===== config.mk =====
export PLATFORM = ihp-sg13g2
export DESIGN_NAME = intra_s3substictrl
export DESIGN_NICKNAME = d
export VERILOG_FILES = /design/src/rtl/intra_s3substictrl.sv
export SDC_FILE = /design/constraint.sdc
export NUM_CORES = 1
export LEC_CHECK = 0
export ABC_AREA = 1
export BUFFER_PORTS_ARGS = -buffer_cell sg13g2_buf_1
export CAP_MARGIN = 20
export CORE_ASPECT_RATIO = 1.1
export CORE_MARGIN = 20
export CORE_UTILIZATION = 40
export DETAILED_ROUTE_END_ITERATION = 8
export GPL_TIMING_DRIVEN = 0
export PLACE_DENSITY = 0.67
export SLEW_MARGIN = 20
export SYNTH_ARGS = -nofsm -noshare
export SYNTH_HDL_FRONTEND = slang
export SYNTH_SLANG_ARGS = --single-unit

===== constraint.sdc =====
create_clock -name clk -period 2.9 [get_ports clk]
set_input_delay 0.58 -clock clk [delete_from_list [all_inputs] [get_ports clk]]
set_output_delay 0.58 -clock clk [all_outputs]
set_load 0.02 [all_outputs]

===== src/rtl/intra_s3substictrl.sv =====
// Intra stage-3 reference-substitution sequencer. It emits one substi_Opt word per reference
// line, left lines first and then top lines, and it requests r_b before the first line.
module intra_s3substictrl #(
  parameter int NBANK = 8,
  parameter int OPTW  = 3
) (
  input  logic        clk,
  input  logic        arst_n,
  input  logic        start,
  input  logic [1:0]  nT_log2,
  input  logic        is_cr,
  input  logic [15:0] avail_l,
  input  logic [15:0] avail_t,
  input  logic        avail_tl,
  input  logic [15:0] byp_l,
  input  logic [15:0] byp_t,
  output logic        busy,
  output logic        rb_req,
  output logic [5:0]  rb_idx,
  input  logic        rb_ack,
  output logic        out_valid,
  input  logic        out_ready,
  output logic [25:0] substi_Opt,
  output logic        line_side,
  output logic        line_idx,
  output logic        dc_fill,
  output logic        last,
  output logic        done
);

  typedef enum logic [2:0] {
    S_IDLE   = 3'd0,
    S_SRCH   = 3'd1,
    S_RB     = 3'd2,
    S_EMIT_L = 3'd3,
    S_EMIT_T = 3'd4
  } state_t;

  state_t      r_state, w_nxt_state;
  logic [1:0]  r_nt;
  logic        r_cr, r_avtl;
  logic [15:0] r_avl, r_avt, r_bypl, r_bypt;

  logic        r_busy, r_valid, r_side, r_idx, r_last, r_done, r_rbreq, r_dc;
  logic [25:0] r_opt;
  logic [5:0]  r_rbidx;

  logic        w_busy, w_valid, w_side, w_idx, w_last, w_done, w_rbreq, w_dc_n;
  logic [25:0] w_opt;
  logic [5:0]  w_rbidx;
  logic        w_load, w_ld_side, w_ld_idx;

  logic [5:0]  w_u;
  logic        w_lps2;
  logic [5:0]  w_first;
  logic        w_any, w_hit, w_dc;

  // Builds one line word: opt0 sits in the MSBs, unused banks beyond the block carry 0.
  function automatic logic [25:0] line_word(
    input logic        side,
    input logic        idx,
    input logic [5:0]  u,
    input logic [5:0]  first,
    input logic        dc,
    input logic        cr,
    input logic        tl,
    input logic [15:0] avl,
    input logic [15:0] bypl,
    input logic [15:0] avt,
    input logic [15:0] bypt
  );
    logic [25:0] word;
    logic [4:0]  unit;
    logic [5:0]  s;
    logic        av, bp;
    logic [2:0]  op;
    word     = 26'd0;
    word[25] = cr;
    word[24] = side & ~idx & ~tl & ~dc;
    for (int i = 0; i < NBANK; i++) begin
      unit = {1'b0, idx, 3'(i)};
      s    = side ? (u + 6'd1 + {2'b00, unit[3:0]}) : {2'b00, unit[3:0]};
      av   = side ? avt[unit[3:0]]  : avl[unit[3:0]];
      bp   = side ? bypt[unit[3:0]] : bypl[unit[3:0]];
      if ({1'b0, unit} >= u) begin
        op = 3'd0;
      end else if (dc) begin
        op = 3'd4;
      end else if (av) begin
        op = bp ? 3'd1 : 3'd0;
      end else if (s < first) begin
        op = 3'd4;
      end else begin
        op = 3'd5;
      end
      word[(NBANK-1-i)*OPTW +: OPTW] = op;
    end
    return word;
  endfunction

  assign w_u    = 6'd2 << r_nt;
  assign w_lps2 = (r_nt == 2'd3);

  // Priority encoder over the scan order; lower scan indices overwrite higher ones.
  always_comb begin
    w_first = 6'd0;
    w_any   = 1'b0;
    w_hit   = 1'b0;
    for (int m = 15; m >= 0; m--) begin
      w_hit   = r_avt[m] && (6'(m) < w_u);
      w_first = w_hit ? (w_u + 6'd1 + 6'(m)) : w_first;
      w_any   = w_any | w_hit;
    end
    w_first = r_avtl ? w_u : w_first;
    w_any   = w_any | r_avtl;
    for (int j = 15; j >= 0; j--) begin
      w_hit   = r_avl[j] && (6'(j) < w_u);
      w_first = w_hit ? 6'(j) : w_first;
      w_any   = w_any | w_hit;
    end
    w_dc = ~w_any;
  end

  // Captures the block description when a start is accepted from IDLE.
  always_ff @(posedge clk or negedge arst_n) begin
    if (!arst_n) begin
      r_nt   <= 2'd0;
      r_cr   <= 1'b0;
      r_avtl <= 1'b0;
      r_avl  <= 16'd0;
      r_avt  <= 16'd0;
      r_bypl <= 16'd0;
      r_bypt <= 16'd0;
    end else if (r_state == S_IDLE && start) begin
      r_nt   <= nT_log2;
      r_cr   <= is_cr;
      r_avtl <= avail_tl;
      r_avl  <= avail_l;
      r_avt  <= avail_t;
      r_bypl <= byp_l;
      r_bypt <= byp_t;
    end
  end

  // Next-state and next-output logic; every output is registered from these values.
  always_comb begin
    w_nxt_state = r_state;
    w_busy      = r_busy;
    w_valid     = r_valid;
    w_side      = r_side;
    w_idx       = r_idx;
    w_last      = r_last;
    w_opt       = r_opt;
    w_done      = 1'b0;
    w_rbreq     = r_rbreq;
    w_rbidx     = r_rbidx;
    w_dc_n      = r_dc;
    w_load      = 1'b0;
    w_ld_side   = 1'b0;
    w_ld_idx    = 1'b0;
    case (r_state)
      S_IDLE: begin
        if (start) begin
          w_nxt_state = S_SRCH;
          w_busy      = 1'b1;
        end else begin
          w_nxt_state = S_IDLE;
        end
      end
      S_SRCH: begin
        w_dc_n  = w_dc;
        w_rbidx = w_first;
        if (w_dc || w_first == 6'd0) begin
          w_nxt_state = S_EMIT_L;
          w_load      = 1'b1;
        end else begin
          w_rbreq     = 1'b1;
          w_nxt_state = S_RB;
        end
      end
      S_RB: begin
        if (rb_ack) begin
          w_rbreq     = 1'b0;
          w_nxt_state = S_EMIT_L;
          w_load      = 1'b1;
        end else begin
          w_nxt_state = S_RB;
        end
      end
      S_EMIT_L: begin
        if (r_valid && out_ready) begin
          w_load = 1'b1;
          if (r_idx == w_lps2) begin
            w_ld_side   = 1'b1;
            w_nxt_state = S_EMIT_T;
          end else begin
            w_ld_idx = 1'b1;
          end
        end else begin
          w_nxt_state = S_EMIT_L;
        end
      end
      S_EMIT_T: begin
        if (r_valid && out_ready) begin
          if (r_last) begin
            w_done      = 1'b1;
            w_busy      = 1'b0;
            w_valid     = 1'b0;
            w_side      = 1'b0;
            w_idx       = 1'b0;
            w_last      = 1'b0;
            w_opt       = 26'd0;
            w_dc_n      = 1'b0;
            w_rbidx     = 6'd0;
            w_nxt_state = S_IDLE;
          end else begin
            w_load    = 1'b1;
            w_ld_side = 1'b1;
            w_ld_idx  = 1'b1;
          end
        end else begin
          w_nxt_state = S_EMIT_T;
        end
      end
      default: begin
        w_nxt_state = S_IDLE;
      end
    endcase
    if (w_load) begin
      w_valid = 1'b1;
      w_side  = w_ld_side;
      w_idx   = w_ld_idx;
      w_last  = w_ld_side & (w_ld_idx == w_lps2);
      w_opt   = line_word(w_ld_side, w_ld_idx, w_u, w_first, w_dc, r_cr, r_avtl,
                          r_avl, r_bypl, r_avt, r_bypt);
    end else begin
      w_valid = w_valid;
    end
  end

  // State and output registers.
  always_ff @(posedge clk or negedge arst_n) begin
    if (!arst_n) begin
      r_state <= S_IDLE;
      r_busy  <= 1'b0;
      r_valid <= 1'b0;
      r_side  <= 1'b0;
      r_idx   <= 1'b0;
      r_last  <= 1'b0;
      r_opt   <= 26'd0;
      r_done  <= 1'b0;
      r_rbreq <= 1'b0;
      r_rbidx <= 6'd0;
      r_dc    <= 1'b0;
    end else begin
      r_state <= w_nxt_state;
      r_busy  <= w_busy;
      r_valid <= w_valid;
      r_side  <= w_side;
      r_idx   <= w_idx;
      r_last  <= w_last;
      r_opt   <= w_opt;
      r_done  <= w_done;
      r_rbreq <= w_rbreq;
      r_rbidx <= w_rbidx;
      r_dc    <= w_dc_n;
    end
  end

  assign busy       = r_busy;
  assign rb_req     = r_rbreq;
  assign rb_idx     = r_rbidx;
  assign out_valid  = r_valid;
  assign substi_Opt = r_opt;
  assign line_side  = r_side;
  assign line_idx   = r_idx;
  assign dc_fill    = r_dc;
  assign last       = r_last;
  assign done       = r_done;

endmodule

# After elaboration in Yosys (flattened, before gate mapping)
# Index checks and enable logic that the tools add are counted.
[word_totals] ff_bits=111 inputBits=73 out_inout_bits=40 word_cells=391
[op_classes] n_addsub=24 order_cmp=40 n_eq_ne=14 n_shift=1 muxes=206 n_bitwise=39 n_reduce_logical=49
[op_table] operator="6-bit two-way mux" n=43
[op_table] operator="1-bit two-way mux" n=123
[op_table] operator="26-bit two-way mux" n=4
[op_table] operator="3-bit two-way mux" n=28
[op_table] operator="6-bit by 4-bit adder with 6-bit output" n=8
[op_table] operator="6-bit by 4-bit adder with 6-bit output (second input constant)" n=8
[op_table] operator="4-bit by 6-bit >= comparator with 1-bit output" n=8
[op_table] operator="4-bit by 6-bit < comparator with 1-bit output (first input constant)" n=8
[op_table] operator="6-bit < comparator" n=8
[op_table] operator="4-bit by 5-bit < comparator with 1-bit output (second input constant)" n=8
[op_table] operator="1-bit logical AND" n=34
[op_table] operator="1-bit bitwise OR" n=32
[op_table] operator="6-bit by 3-bit adder with 6-bit output (second input constant)" n=4
[op_table] operator="3-bit by 6-bit < comparator with 1-bit output (first input constant)" n=4
[op_table] operator="3-bit one-hot mux with 5 select lines" n=1
[op_table] operator="6-bit by 1-bit adder with 6-bit output (second input constant)" n=2
[op_table] operator="6-bit by 2-bit adder with 6-bit output (second input constant)" n=2
[op_table] operator="1-bit by 6-bit < comparator with 1-bit output (first input constant)" n=2
[op_table] operator="2-bit by 6-bit < comparator with 1-bit output (first input constant)" n=2
[op_table] operator="6-bit one-hot mux with 2 select lines" n=1
[op_table] operator="2-bit nonzero test" n=6
[op_table] operator="2-bit inequality test (second input constant)" n=5
[op_table] operator="1-bit one-hot mux with 2 select lines" n=5
[op_table] operator="3-bit AND reduction" n=3
[op_table] operator="15 further kinds" n=24

# Depth between registers and ports, before layout
# Gate-level depths: netlist of the first run.
[depth] word_depth=42 mapped_depth=43 ltp_nobuf=39

# Least setup slack after synthesis of the first run
# No wires, ideal clock.
[synth_path] path_kind="flip-flop to flip-flop" from="register r_nt[1]" to="register r_opt[18] (netlist: substi_Opt[18])" setup_time_ns=0.131 arrival_ns=2.135 required_ns=2.769 path_slack_ns=0.634 path_stages_with_launch=44 path_buffers=4 period_less_slack_ns=2.266 cell_sequence="dfrbpq_1 -> buf_8 -> nand2_2 -> buf_8 -> nor2b_2 -> nand2_1 -> nand2_2 -> nand2_2 -> nand2_2 -> nand2_2 -> nand2_2 -> nand2_2 -> nand2_2 -> nand2_2 -> nand2_2 -> nand2_2 -> nand2_2 -> nand2_2 -> (+8 left out) -> nand2_2 -> nand2_2 -> nand2_2 -> nand2_2 -> nand2_2 -> nand2_2 -> nand2_2 -> nand2_2 -> nand2_2 -> nand2_2 -> nand3_1 -> and3_1 -> nand2_1 -> buf_4 -> inv_4 -> buf_8 -> nand2_1 -> o21ai_1"
[synth_via] elab_chain_cells=42 elab_cells_between_ends=167
[synth_lines] element="start, declared" line="40" source="logic [1:0] r_nt;"
[synth_lines] element="start signal, assigned" line="135" source="r_nt <= nT_log2;"
[synth_lines] element="2-bit by 2-bit << shifter with 6-bit output" line="101" source="assign w_u = 6'd2 << r_nt;"
[synth_lines] element="6-bit by 1-bit adder with 6-bit output / 4-bit by 6-bit < comparator with 1-bit output (equally long branches)"
[synth_lines] element="6-bit by 4-bit adder with 6-bit output / 1-bit logical AND (equally long branches)" line="111, 110"
[synth_lines] element="6-bit two-way mux (16 in a row)" line="111" source="w_first = w_hit ? (w_u + 6'd1 + 6'(m)) : w_first;"
[synth_lines] element="6-bit two-way mux" line="114" source="w_first = r_avtl ? w_u : w_first;"
[synth_lines] element="6-bit two-way mux (16 in a row)" line="118" source="w_first = w_hit ? 6'(j) : w_first;"
[synth_lines] element="6-bit < comparator / 6-bit logical NOT (equally long branches)" line="91, 173"
[synth_lines] element="1-bit two-way mux / 1-bit logical OR (equally long branches)" line="91, 173"
[synth_lines] element="3-bit two-way mux / 1-bit two-way mux (equally long branches)" line="89, 173"
[synth_lines] element="3-bit two-way mux / 1-bit one-hot mux with 4 select lines (equally long branches)" line="87, 161"
[synth_lines] element="3-bit two-way mux / 2-bit nonzero test (equally long branches)"
[synth_lines] element="26-bit two-way mux / 3-bit AND reduction (equally long branches)"
[synth_lines] element="end signal, assigned" line="262" source="r_opt <= w_opt;"
[synth_lines] element="end, declared" line="45" source="logic [25:0] r_opt;"
# Several ways; a longest one is shown, not always the timed one. The select of a mux whose other input is x is not followed.
# A chain may end at the register's enable or synchronous reset.

# Worst setup path after layout of the first run
[layout_path] from="input port out_ready" to="register r_opt[3] (netlist: substi_Opt[3])"
[layout_via] elab_chain_cells=11 elab_cells_between_ends=32
[layout_lines] element="start, declared" line="22" source="input logic out_ready,"
[layout_lines] element="1-bit logical AND (*)" line="191, 204"
[layout_lines] element="1-bit two-way mux, on equally long branches" line="204, 191"
[layout_lines] element="1-bit one-hot mux with 2 select lines" line="161" source="case (r_state)"
[layout_lines] element="6-bit by 4-bit adder with 6-bit output / 1-bit two-way mux (equally long branches)" line="82, 84"
[layout_lines] element="6-bit two-way mux / 1-bit two-way mux (equally long branches)" line="82, 84"
[layout_lines] element="6-bit < comparator / 1-bit two-way mux (equally long branches)" line="91, 84"
[layout_lines] element="1-bit two-way mux, on equally long branches" line="91, 90"
[layout_lines] element="3-bit two-way mux" line="89" source="end else if (av) begin"
[layout_lines] element="3-bit two-way mux" line="87" source="end else if (dc) begin"
[layout_lines] element="3-bit two-way mux" line="85" source="if ({1'b0, unit} >= u) begin"
[layout_lines] element="26-bit two-way mux" line="229" source="if (w_load) begin"
# Every way passes the cells marked *; elsewhere a longest branch is shown, timed or not. The select of a mux whose other input is x is not followed.

==> impl_metrics.env, run 1 <==
export IMPL_period_share_pct=92.5
export IMPL_slowest_stage="buf_1"
export IMPL_ant_nets=0
export IMPL_place_gp_congestion=0.518
export IMPL_synth_warnings=1
export IMPL_synth_top_area_share_pct=46.8
export IMPL_worstMarginPinSlew_ns=0.357
export IMPL_tns_ns=0
export IMPL_setup_viol=0
export IMPL_grt_pass1_vias=5799
export IMPL_io_buffers=104
export IMPL_yosys_register_bits=103
export IMPL_critPathArrivalTime_ns=2.86
export IMPL_syn_inst=736
export IMPL_placed_cells=893
export IMPL_wl_per_cell_um=29.4
export IMPL_synth_top_cell_by_area="dfrbpq_1"
export IMPL_final_cell_count_no_fill=933
export IMPL_status="finished, violations left"
export IMPL_synth_most_common_cell="nand2_1"
export IMPL_num_fill_cells=1566
export IMPL_cts_buffer_depth=2
export IMPL_hold_buffers=0
export IMPL_dpl_hpwl_um=22100
export IMPL_crit_top_cell="buf_1"
export IMPL_violations="max-fanout violations"
export IMPL_synth_avg_cell_area_sq_um=14.7
export IMPL_grt_max_degree=17
export IMPL_relSlewSlack_pct=85.8
export IMPL_rows=44
export IMPL_cts_root_buf="buf_8"
export IMPL_path_delay_family="buffers and inverters"
export IMPL_worstPathCellList="buf_1, nand2_1, nor2_1, inv_1, buf_1, nor2_2, nor2_2, inv_1, buf_1, buf_1, buf_1, buf_1, a221oi_1, a21oi_2, nor2b_1, a22oi_1, nand2_1, o21ai_1"
export IMPL_finalMaxSlewViolations=0
export IMPL_cts_clk_slew_worst_paths_ns=0.03
export IMPL_start_kind="primary input"
export IMPL_ys_top_cells_by_count="nand2_1, dfrbpq_1, inv_1, nor2_1, a21oi_1"
export IMPL_regToRegStartpoint="r_nt[0]"
export IMPL_vias=5733
export IMPL_leakage_uw=0.877
export IMPL_startpoint="out_ready"
export IMPL_fin_hold_ws_ns=0.287
export IMPL_start_util_pct=41.6
export IMPL_critPathRequiredTime_ns=3.08
export IMPL_antennaDiodeCount=0
export IMPL_critical_path_buf_inv_count=8
export IMPL_worst_path_max_fanout=8
export IMPL_nets=999
export IMPL_drt_initial_drc_count=288
export IMPL_fp_dieH_um=212
export IMPL_drv_cap=0
export IMPL_dr_pass1_iters=4
export IMPL_max_freq_mhz=373
export IMPL_layout_min_cycle_time_ns=2.68
export IMPL_hold_class="reg2reg"
export IMPL_cp_endpoint="substi_Opt[3]"
export IMPL_cts_sinks=103
export IMPL_rrSetupSlack_ns=0.22
export IMPL_utilization_pct=49.9
export IMPL_grt_use_total_pct=8.81
export IMPL_core_area_sq_um=25900
export IMPL_synthFlopType="dfrbpq_1"
export IMPL_wl_um=27400
export IMPL_cp_depth=18
export IMPL_pin_count=113
export IMPL_avgViaCountPerCell=6.14
export IMPL_critical_path_class="in2reg"
export IMPL_drv_fanout=1
export IMPL_synth_area_leaders="dfrbpq_1, nand2_1, mux2_1, a21oi_1, nor2_1"
export IMPL_cts_tree="built"
export IMPL_cts_buffers=17
export IMPL_drc_errors=0
export IMPL_end_kind="flop"
export IMPL_power_density_nw_per_um2=562
export IMPL_htree_num_levels=4
export IMPL_hold_viol=0
export IMPL_grt_pass1_wl_um=41000
export IMPL_synth_seq_area_share_pct=46.8
export IMPL_antenna_found_initial=0
export IMPL_r2r_cells=20
export IMPL_ir_drop_v=0.00621
export IMPL_timing_rr_end="substi_Opt[3]"
export IMPL_synth_distinct_cells=30
export IMPL_synth_area_sq_um=10800
export IMPL_tap_cells=0
export IMPL_syn_to_final_growth_pct=20.0
export IMPL_die_x_um=197
export IMPL_layout_drive_gt1_share_pct=9.43
export IMPL_globalRouteOverflowTotal=0
export IMPL_clock_skew_ns=0.0140
export IMPL_min_delay_path_depth=2
export IMPL_design_die_area_sq_um=41700
export IMPL_clk_latency_ns=0.30
export IMPL_critical_path_max_stage_delay_ns=0.21
==> worst min path at each step <==
stage                         startpoint  slack [ns]              to
after floorplan                     r_cr        0.27  substi_Opt[25]
after global placement         rb_idx[0]        0.28       rb_idx[0]
after detailed placement         dc_fill        0.28         dc_fill
after CTS                        dc_fill        0.29         dc_fill
after global routing             dc_fill        0.30         dc_fill
final                     substi_Opt[23]        0.29  substi_Opt[23]
==> tightest hold or removal path: cells and delay by family (launching register included) <==
| kind | cells | cell delay, ns |
|---|---|---|
| compound gates | 1 | 0.04 |
| simple gates | 1 | 0.04 |
| flops | 1 | 0.17 |
==> per-stage QoR <==
step                total power [uW]  setup slack (ns)  instance area [sq um]
floorplan                       4970             0.634                  10800
global placement                5730            -0.409                  11600
detailed placement              5840            -0.486                  11900
CTS                             7170            0.0132                  12800
global route                    7710           -0.0125                  12900
finish                          7280             0.217                  12900
==> flip-flops by register name (all words and copies together) (netlist names), 2 cells and up <==
signal	count
r_nt	2
r_bypl	16
rb_idx	6
substi_Opt	18
r_avt	16
r_avl	16
r_state	3
r_bypt	16
==> layer usage <==
layer	wire length (um)	share of wire [%]	GRT usage, %	vias to the layer above
Metal5	12	0.044	0	-
Metal4	1520	5.5	0.213	2
Metal3	12800	47	14.6	219
Metal2	13100	48	21.2	2643
Metal1	-	-	-	2869
==> area by class of cell <==
type / instances / area, sq um / area share, %
Tie cell: 8 / 58.1 / 0.448
Clock inverter: 9 / 49.0 / 0.378
Sequential cell: 103 / 5050 / 39.0
Inverter: 88 / 503 / 3.88
Timing Repair Buffer: 166 / 1300 / 10.0
Multi-Input combinational cell: 503 / 4890 / 37.8
Clock buffer: 17 / 749 / 5.79
Buffer: 39 / 354 / 2.73
==> logic make-up (layout without fill, tap and decap cells) <==
group,count (synthesis),in the layout,share of synthesized area [%]
buf+inv,129,319,8.29
mux,42,42,7.06
other cells,1,8,0.0673
simple gates,301,301,23.3
compound gates,157,157,14.2
xor+xnor,3,3,0.404
flops,103,103,46.8
==> what timing repair did <==
action | CTS | global route
setup buffers | 2 | 14
endpoints found under the setup margin | 20 | 19
cloned | 0 | 0
pin swaps | 0 | 4
resized for setup | 10 | 18
==> layout by cell type, fill, tap and decap left out <==
| master | count |
|---|---|
| a21oi_1 | 62 |
| nor2_2 | 4 |
| buf_4 | 2 |
| and2_1 | 5 |
| nor3_1 | 13 |
| a22oi_1 | 11 |
| dfrbpq_1 | 101 |
| buf_2 | 6 |
| buf_8 | 7 |
| nand3_1 | 21 |
| inv_8 | 1 |
| nand4_1 | 5 |
| nor4_1 | 3 |
| inv_4 | 2 |
| inv_1 | 94 |
| xnor2_1 | 3 |
| nor2_1 | 76 |
| tielo | 8 |
| a221oi_1 | 9 |
| o21ai_1 | 61 |
| nand2b_1 | 10 |
| buf_16 | 17 |
| nor2b_2 | 2 |
| nor4_2 | 1 |
| buf_1 | 190 |
| nand2_1 | 103 |
| nand2_2 | 40 |
| a21oi_2 | 4 |
| dfrbpq_2 | 2 |
| a21o_1 | 10 |
| and3_1 | 4 |
| mux2_1 | 42 |
| nor2b_1 | 14 |
==> report_power, final <==
group	switching, uW	total [uW]	internal [uW]
Sequential	257	3080	2820
Clock	422	1260	835
Combinational	1750	2940	1190
Note: power is estimated with default switching activity, not from simulation.
==> inputs of run 2 (changes only) <==
Settings changed: ABC_AREA 1 to default, PLACE_DENSITY 0.67 to 0.66, SETUP_SLACK_MARGIN from default to 0.3.
==> run 2 against run 1 <==
  * The flow still finishes with violations (max-fanout violations)
  * Sequential power up 2%
  * Synthesized area up 4.8%
  * Worst hold slack worse by 0.0053 ns
  * Setup slack better by 0.20 ns
  * Critical path depth up 5
  * Wire length up 3.4%
  * Final cell count down 2.9%
  * Core utilization down 0.57 points
  * Maximum frequency up 8.0%
  * Non-clock buffer count up 33
  * Critical path type is now reg2reg
  * Critical endpoint is now rb_req
==> impl_metrics.env, run 2 <==
export IMPL_wl_metal2_um=13500
export IMPL_switching_share_pct=33.2
export IMPL_synth_xor_area_share_pct=0.642
export IMPL_yosys_register_bits=103
export IMPL_highest_layer="Metal5"
export IMPL_ys_top_cells_by_count="dfrbpq_1, mux2_1, o21ai_1, nor2_1, buf_1"
export IMPL_final_cell_mix="buf_1, dfrbpq_1, mux2_1"
export IMPL_cts_buffers=17
export IMPL_ant_nets=0
export IMPL_synth_distinct_cells=34
export IMPL_layout_min_cycle_time_ns=2.48
export IMPL_synthMuxAreaShare_pct=14.3
export IMPL_min_to="rb_req"
export IMPL_rrSetupSlack_ns=0.42
export IMPL_worst_path_max_fanout=8
export IMPL_hold_class="reg2reg"
export IMPL_core_area_sq_um=27200
export IMPL_end_kind="flop"
export IMPL_relSlewSlack_pct=82.9
export IMPL_antennaDiodeCount=0
export IMPL_drv_fanout=1
export IMPL_max_freq_mhz=402
export IMPL_globalRouteOverflowTotal=0
export IMPL_timing_rr_end="rb_req"
export IMPL_cts_tree="built"
export IMPL_synth_top_cell_by_area="dfrbpq_1"
export IMPL_drc_errors=0
export IMPL_synth_warnings=1
export IMPL_cts_root_buf="buf_8"
export IMPL_wl_metal4_um=1500
export IMPL_regToRegStartpoint="r_nt[1]"
export IMPL_largest_register_ffs=18
export IMPL_wl_metal3_um=13400
export IMPL_period_share_pct=85.7
export IMPL_wl_um=28400
export IMPL_tap_cells=0
export IMPL_power_frac_comb_pct=42.7
export IMPL_synth_top_area_share_pct=44.6
export IMPL_synth_simple_area_share_pct=19.1
export IMPL_syn_to_final_growth_pct=18.6
export IMPL_ir_drop_v=0.0114
export IMPL_grt_pass1_wl_um=42700
export IMPL_design_die_area_sq_um=43400
export IMPL_internal_power_uw=5120
export IMPL_die_x_um=200
export IMPL_grt_max_degree=17
export IMPL_leakage_uw=0.931
export IMPL_start_kind="flop"
export IMPL_r2r_cells=23
export IMPL_fp_dieH_um=216
export IMPL_cts_clk_slew_worst_paths_ns=0.03
export IMPL_min_delay_path_depth=2
export IMPL_critPathRequiredTime_ns=3.10
export IMPL_critPathArrivalTime_ns=2.69
export IMPL_synth_comb_area_leader="simple AND/OR/NAND/NOR gates"
export IMPL_synth_seq_area_share_pct=44.6
export IMPL_power_frac_seq_pct=41.0
export IMPL_synth_most_common_cell="dfrbpq_1"
export IMPL_total_power_uw=7670
export IMPL_fin_hold_ws_ns=0.282
export IMPL_drv_cap=0
export IMPL_min_from="rb_req"
export IMPL_critical_path_class="reg2reg"
export IMPL_avgViaCountPerCell=6.40
export IMPL_num_fill_cells=1617
export IMPL_pin_count=113
export IMPL_htree_num_levels=4
export IMPL_cts_buffer_depth=2
export IMPL_rsz0062_at_grt="false"
export IMPL_wl_per_cell_um=31.3
export IMPL_layout_drive_gt1_share_pct=4.97
export IMPL_nets=972
export IMPL_dpl_hpwl_um=23300
export IMPL_final_common_cell="buf_1"
export IMPL_synth_compound_area_share_pct=15.2
export IMPL_finalMaxSlewViolations=0
export IMPL_setup_viol=0
export IMPL_clk_latency_ns=0.32
export IMPL_io_buffers=104
export IMPL_syn_inst=702
export IMPL_cts_sinks=103
export IMPL_switching_power_uw=2540
export IMPL_p_clk_share_pct=16.3
export IMPL_status="finished, violations left"
export IMPL_antenna_found_initial=0
export IMPL_start_util_pct=41.6
export IMPL_grt_pass1_vias=6032
export IMPL_vias=5800
export IMPL_synth_area_sq_um=11300
export IMPL_clock_skew_ns=0.0222
export IMPL_dr_pass1_iters=5
export IMPL_synth_area_leaders="dfrbpq_1, mux2_1, o21ai_1, a21oi_1, nor2_1"
export IMPL_power_density_nw_per_um2=572
export IMPL_hold_viol=0
export IMPL_worstMarginPinSlew_ns=0.428
export IMPL_synth_avg_cell_area_sq_um=16.1
export IMPL_rows=45
export IMPL_grt_use_total_pct=8.88
export IMPL_place_gp_congestion=0.536
export IMPL_violations="max-fanout violations"
export IMPL_synthFlopType="dfrbpq_1"
export IMPL_drt_initial_drc_count=343
[run 2: critical path, cell delays in order (launching register included)]
cell	delay (ns)
dfrbpq_1	0.18
buf_4	0.11
buf_4	0.10
buf_2	0.14
inv_2	0.08
buf_2	0.14
a21oi_1	0.09
nor4_1	0.07
a221oi_1	0.18
buf_1	0.13
buf_1	0.16
nand4_1	0.22
buf_1	0.11
buf_1	0.06
buf_1	0.06
buf_1	0.06
buf_1	0.07
buf_1	0.06
buf_1	0.06
buf_1	0.07
buf_1	0.06
buf_1	0.06
a21oi_1	0.07
nor2_1	0.04
[run 2: worst max path at each step]
stage | slack [ns] | startpoint | endpoint
floorplan | 0.93 | out_ready | substi_Opt[15]
global placement | -0.39 | arst_n | busy
detailed placement | 0.19 | r_nt[1] | substi_Opt[12]
CTS | 0.33 | r_nt[1] | substi_Opt[12]
global route | 0.28 | r_nt[1] | rb_req
finish | 0.42 | r_nt[1] | rb_req
[run 2: final cells by class]
type,count,area (sq um),area share [%]
Clock buffer,17,749,5.59
Sequential cell,103,5050,37.6
Clock inverter,9,49.0,0.365
Buffer,67,543,4.04
Tie cell,8,58.1,0.433
Inverter,27,149,1.11
Multi-Input combinational cell,504,5570,41.5
Timing Repair Buffer,171,1250,9.33
[run 2: per-layer routing]
metal   vias up  track usage, %
Metal5        -               0
Metal4        2           0.498
Metal3      188            15.0
Metal1     2941               -
Metal2     2669            20.6
[run 2: logic make-up after synthesis]
| family | Yosys count |
|---|---|
| flip-flops | 103 |
| AO/OA/AOI/OAI | 168 |
| XOR/XNOR | 5 |
| multiplexers | 89 |
| AND/OR/NAND/NOR | 242 |
| other | 1 |
| buffers and inverters | 94 |
[run 2: power groups by stage]
stage,sequential [uW],combinational (uW),clock (uW)
floorplan,3130,2160,0
global placement,3170,3000,0
detailed placement,3160,3120,0
CTS,3150,3140,1270
global route,3200,3590,1330
finish,3140,3270,1250
[run 2: per-stage QoR]
stage	utilization, %	cells	worst slack (ns)	setup TNS (ns)	area (sq um)
floorplan	-	709	0.928	0	11400
global placement	44.6	813	-0.393	-34.80	12100
detailed placement	46.0	867	0.189	0	12500
CTS	49.0	896	0.332	0	13300
global route	49.3	906	0.283	0	13400
finish	49.3	906	0.415	0	13400
[run 2: repair_timing]
item	4_1_cts	5_1_grt
setup buffers	3	10
hold buffers	0	0
resized for setup	0	5
pin swaps	2	3
endpoints found under the setup margin	18	18
==> inputs of run 3 (changes only) <==
Settings changed: ABC_AREA from default to 1, CORE_MARGIN 20 to 25, PLACE_DENSITY 0.66 to 0.67.
==> run 3 against run 2 <==
  * The flow still finishes with violations (max-fanout violations)
  * Sequential cell count did not move
  * Worst hold slack better by 0.0049 ns
  * Combinational power about the same
  * First-iteration DRC count rose by 20%
  * Die area grew 5.9%
  * Clock power about the same
  * Clock-buffer cell count unchanged
==> impl_metrics.env, run 3 (same netlist as run 1, synthesis figures left out) <==
export IMPL_power_density_nw_per_um2=570
export IMPL_core_area_sq_um=26500
export IMPL_critPathArrivalTime_ns=2.93
export IMPL_slowest_stage="dfrbpq_1"
export IMPL_wl_metal4_um=1770
export IMPL_critPathRequiredTime_ns=3.09
export IMPL_dp_slack_ns=-0.497
export IMPL_finalMaxSlewViolations=0
export IMPL_internal_power_uw=5080
export IMPL_violations="max-fanout violations"
export IMPL_final_common_cell="buf_1"
export IMPL_cts_buffers=17
export IMPL_leakage_uw=0.898
export IMPL_end_kind="flop"
export IMPL_cts_sinks=103
export IMPL_wl_metal3_um=13200
export IMPL_layout_min_cycle_time_ns=2.75
export IMPL_cts_clk_slew_worst_paths_ns=0.03
export IMPL_cts_root_buf="buf_8"
export IMPL_worst_path_max_fanout=5
export IMPL_pin_count=113
export IMPL_drt_initial_drc_count=412
export IMPL_antennaDiodeCount=0
export IMPL_cts_tree="built"
export IMPL_drv_fanout=1
export IMPL_period_share_pct=94.7
export IMPL_place_gp_congestion=0.510
export IMPL_worstMarginPinSlew_ns=0.338
export IMPL_grt_use_total_pct=8.36
export IMPL_dr_pass1_iters=4
export IMPL_die_x_um=207
export IMPL_setup_viol=0
export IMPL_multi_input_area_sq_um=4950
export IMPL_wl_per_cell_um=29.8
export IMPL_nets=1021
export IMPL_vias=5731
export IMPL_wl_metal2_um=13500
export IMPL_max_freq_mhz=364
export IMPL_clk_latency_ns=0.31
export IMPL_wl_um=28500
export IMPL_tns_ns=0
export IMPL_largest_register_ffs=18
export IMPL_final_cell_mix="buf_1, dfrbpq_1, inv_1"
export IMPL_syn_to_final_growth_pct=23.7
export IMPL_fp_dieH_um=222
export IMPL_ir_drop_v=0.0118
export IMPL_clock_skew_ns=0.0328
export IMPL_place_area_sq_um=11900
export IMPL_rsz0062_at_grt="true"
export IMPL_drc_errors=0
export IMPL_relSlewSlack_pct=86.5
export IMPL_grt_max_degree=17
export IMPL_start_kind="flop"
export IMPL_fin_area_sq_um=13400
export IMPL_rows=45
export IMPL_regArea_sq_um=5050
export IMPL_hold_class="reg2reg"
export IMPL_start_util_pct=40.7
export IMPL_p_clk_share_pct=16.5
export IMPL_htree_num_levels=4
export IMPL_layout_drive_gt1_share_pct=11.7
export IMPL_power_frac_comb_pct=43.0
export IMPL_tap_cells=0
export IMPL_critical_path_max_stage_delay_ns=0.18
export IMPL_power_frac_seq_pct=40.5
export IMPL_grt_pass1_vias=5726
export IMPL_switching_power_uw=2530
export IMPL_fin_ws_ns=0.155
export IMPL_switching_share_pct=33.2
export IMPL_hold_viol=0
export IMPL_status="finished, violations left"
export IMPL_grt_pass1_wl_um=42000
export IMPL_avgViaCountPerCell=6.00
export IMPL_critical_path_class="reg2reg"
export IMPL_design_die_area_sq_um=45900
export IMPL_drv_cap=0
export IMPL_fin_hold_ws_ns=0.287
export IMPL_ant_nets=0
export IMPL_io_buffers=104
export IMPL_dpl_hpwl_um=22900
export IMPL_num_fill_cells=1600
export IMPL_antenna_found_initial=0
export IMPL_crit_top_cell="nand2_2"
export IMPL_globalRouteOverflowTotal=0
export IMPL_cts_buffer_depth=2
run 3: cell count changes in the layout (fill, tap and decap cells not counted), moves of 8 or more:
cell and change:
buf_2 -8, a21o_1 -11, nand2_1 +45, mux2_1 -47, buf_1 -12, nor3_1 -10, or2_1 -14, inv_1 +58
a221oi_1 -8, a21oi_1 +12, nand2_2 +52, nor2_1 +15
run 3: area by class of cell:
class / count / area share (%)
tie cells: 8 / 0.435
clock buffers: 17 / 5.61
inverters: 88 / 3.83
clock inverters: 9 / 0.367
plain buffers: 41 / 3.17
flip-flops and latches: 103 / 37.8
multi-input cells: 503 / 37.1
repair buffers: 186 / 11.7
run 3: worst paths after layout:
kind | slack [ns] | endpoint | cells past startpoint | startpoint
worst max-delay path | 0.15 | substi_Opt[6] | 47 | r_nt[1]
worst min-delay path | 0.29 | rb_idx[1] | 2 | rb_idx[1]
worst max register to register | 0.15 | substi_Opt[6] | 47 | r_nt[1]
worst min register to register | 0.29 | rb_idx[1] | 2 | rb_idx[1]
max in group asynchronous | 1.54 | substi_Opt[20] | 5 | arst_n
min in group asynchronous | 0.80 | r_bypt[7] | 3 | arst_n
run 3: repair_timing:
action	CTS	global route
endpoints found under the setup margin	24	23
gates resized for setup	41	17
pin swaps	8	6
gates cloned	0	0
setup buffers	27	8
hold buffers	0	0
run 3: through the flow:
| step | std cells | total power (uW) | util (%) |
|---|---|---|---|
| 6_report | 955 | 7610 | 50.3 |
| 5_1_grt | 955 | 8040 | 50.3 |
| 4_1_cts | 947 | 7450 | 49.7 |
| 3_5_place_dp | 894 | 5850 | 45.0 |
| 3_3_place_gp | 847 | 5740 | 43.7 |
| 2_1_floorplan | 743 | 4970 | - |
run 3: critical path: cells and delay by family, from the launching register on:
family | cells | cell delay [ns]
compound gates | 2 | 0.17
flops | 1 | 0.18
buf+inv | 11 | 0.69
simple gates | 34 | 1.58
run 3: layer usage:
layer   part of all wire, %  vias to the layer above  track usage, %
Metal1                    -                     2909               -
Metal2                   48                     2599            19.9
Metal3                   46                      221            13.7
Metal4                  6.2                        2           0.525
Metal5                0.011                        -               0
run 3: power by group through the flow:
stage | Sequential (uW) | Combinational, uW | Clock (uW)
3_5_place_dp | 3100 | 2750 | 0
2_1_floorplan | 3090 | 1880 | 0
5_1_grt | 3140 | 3570 | 1340
6_report | 3090 | 3270 | 1250
4_1_cts | 3090 | 3100 | 1270
3_3_place_gp | 3100 | 2640 | 0
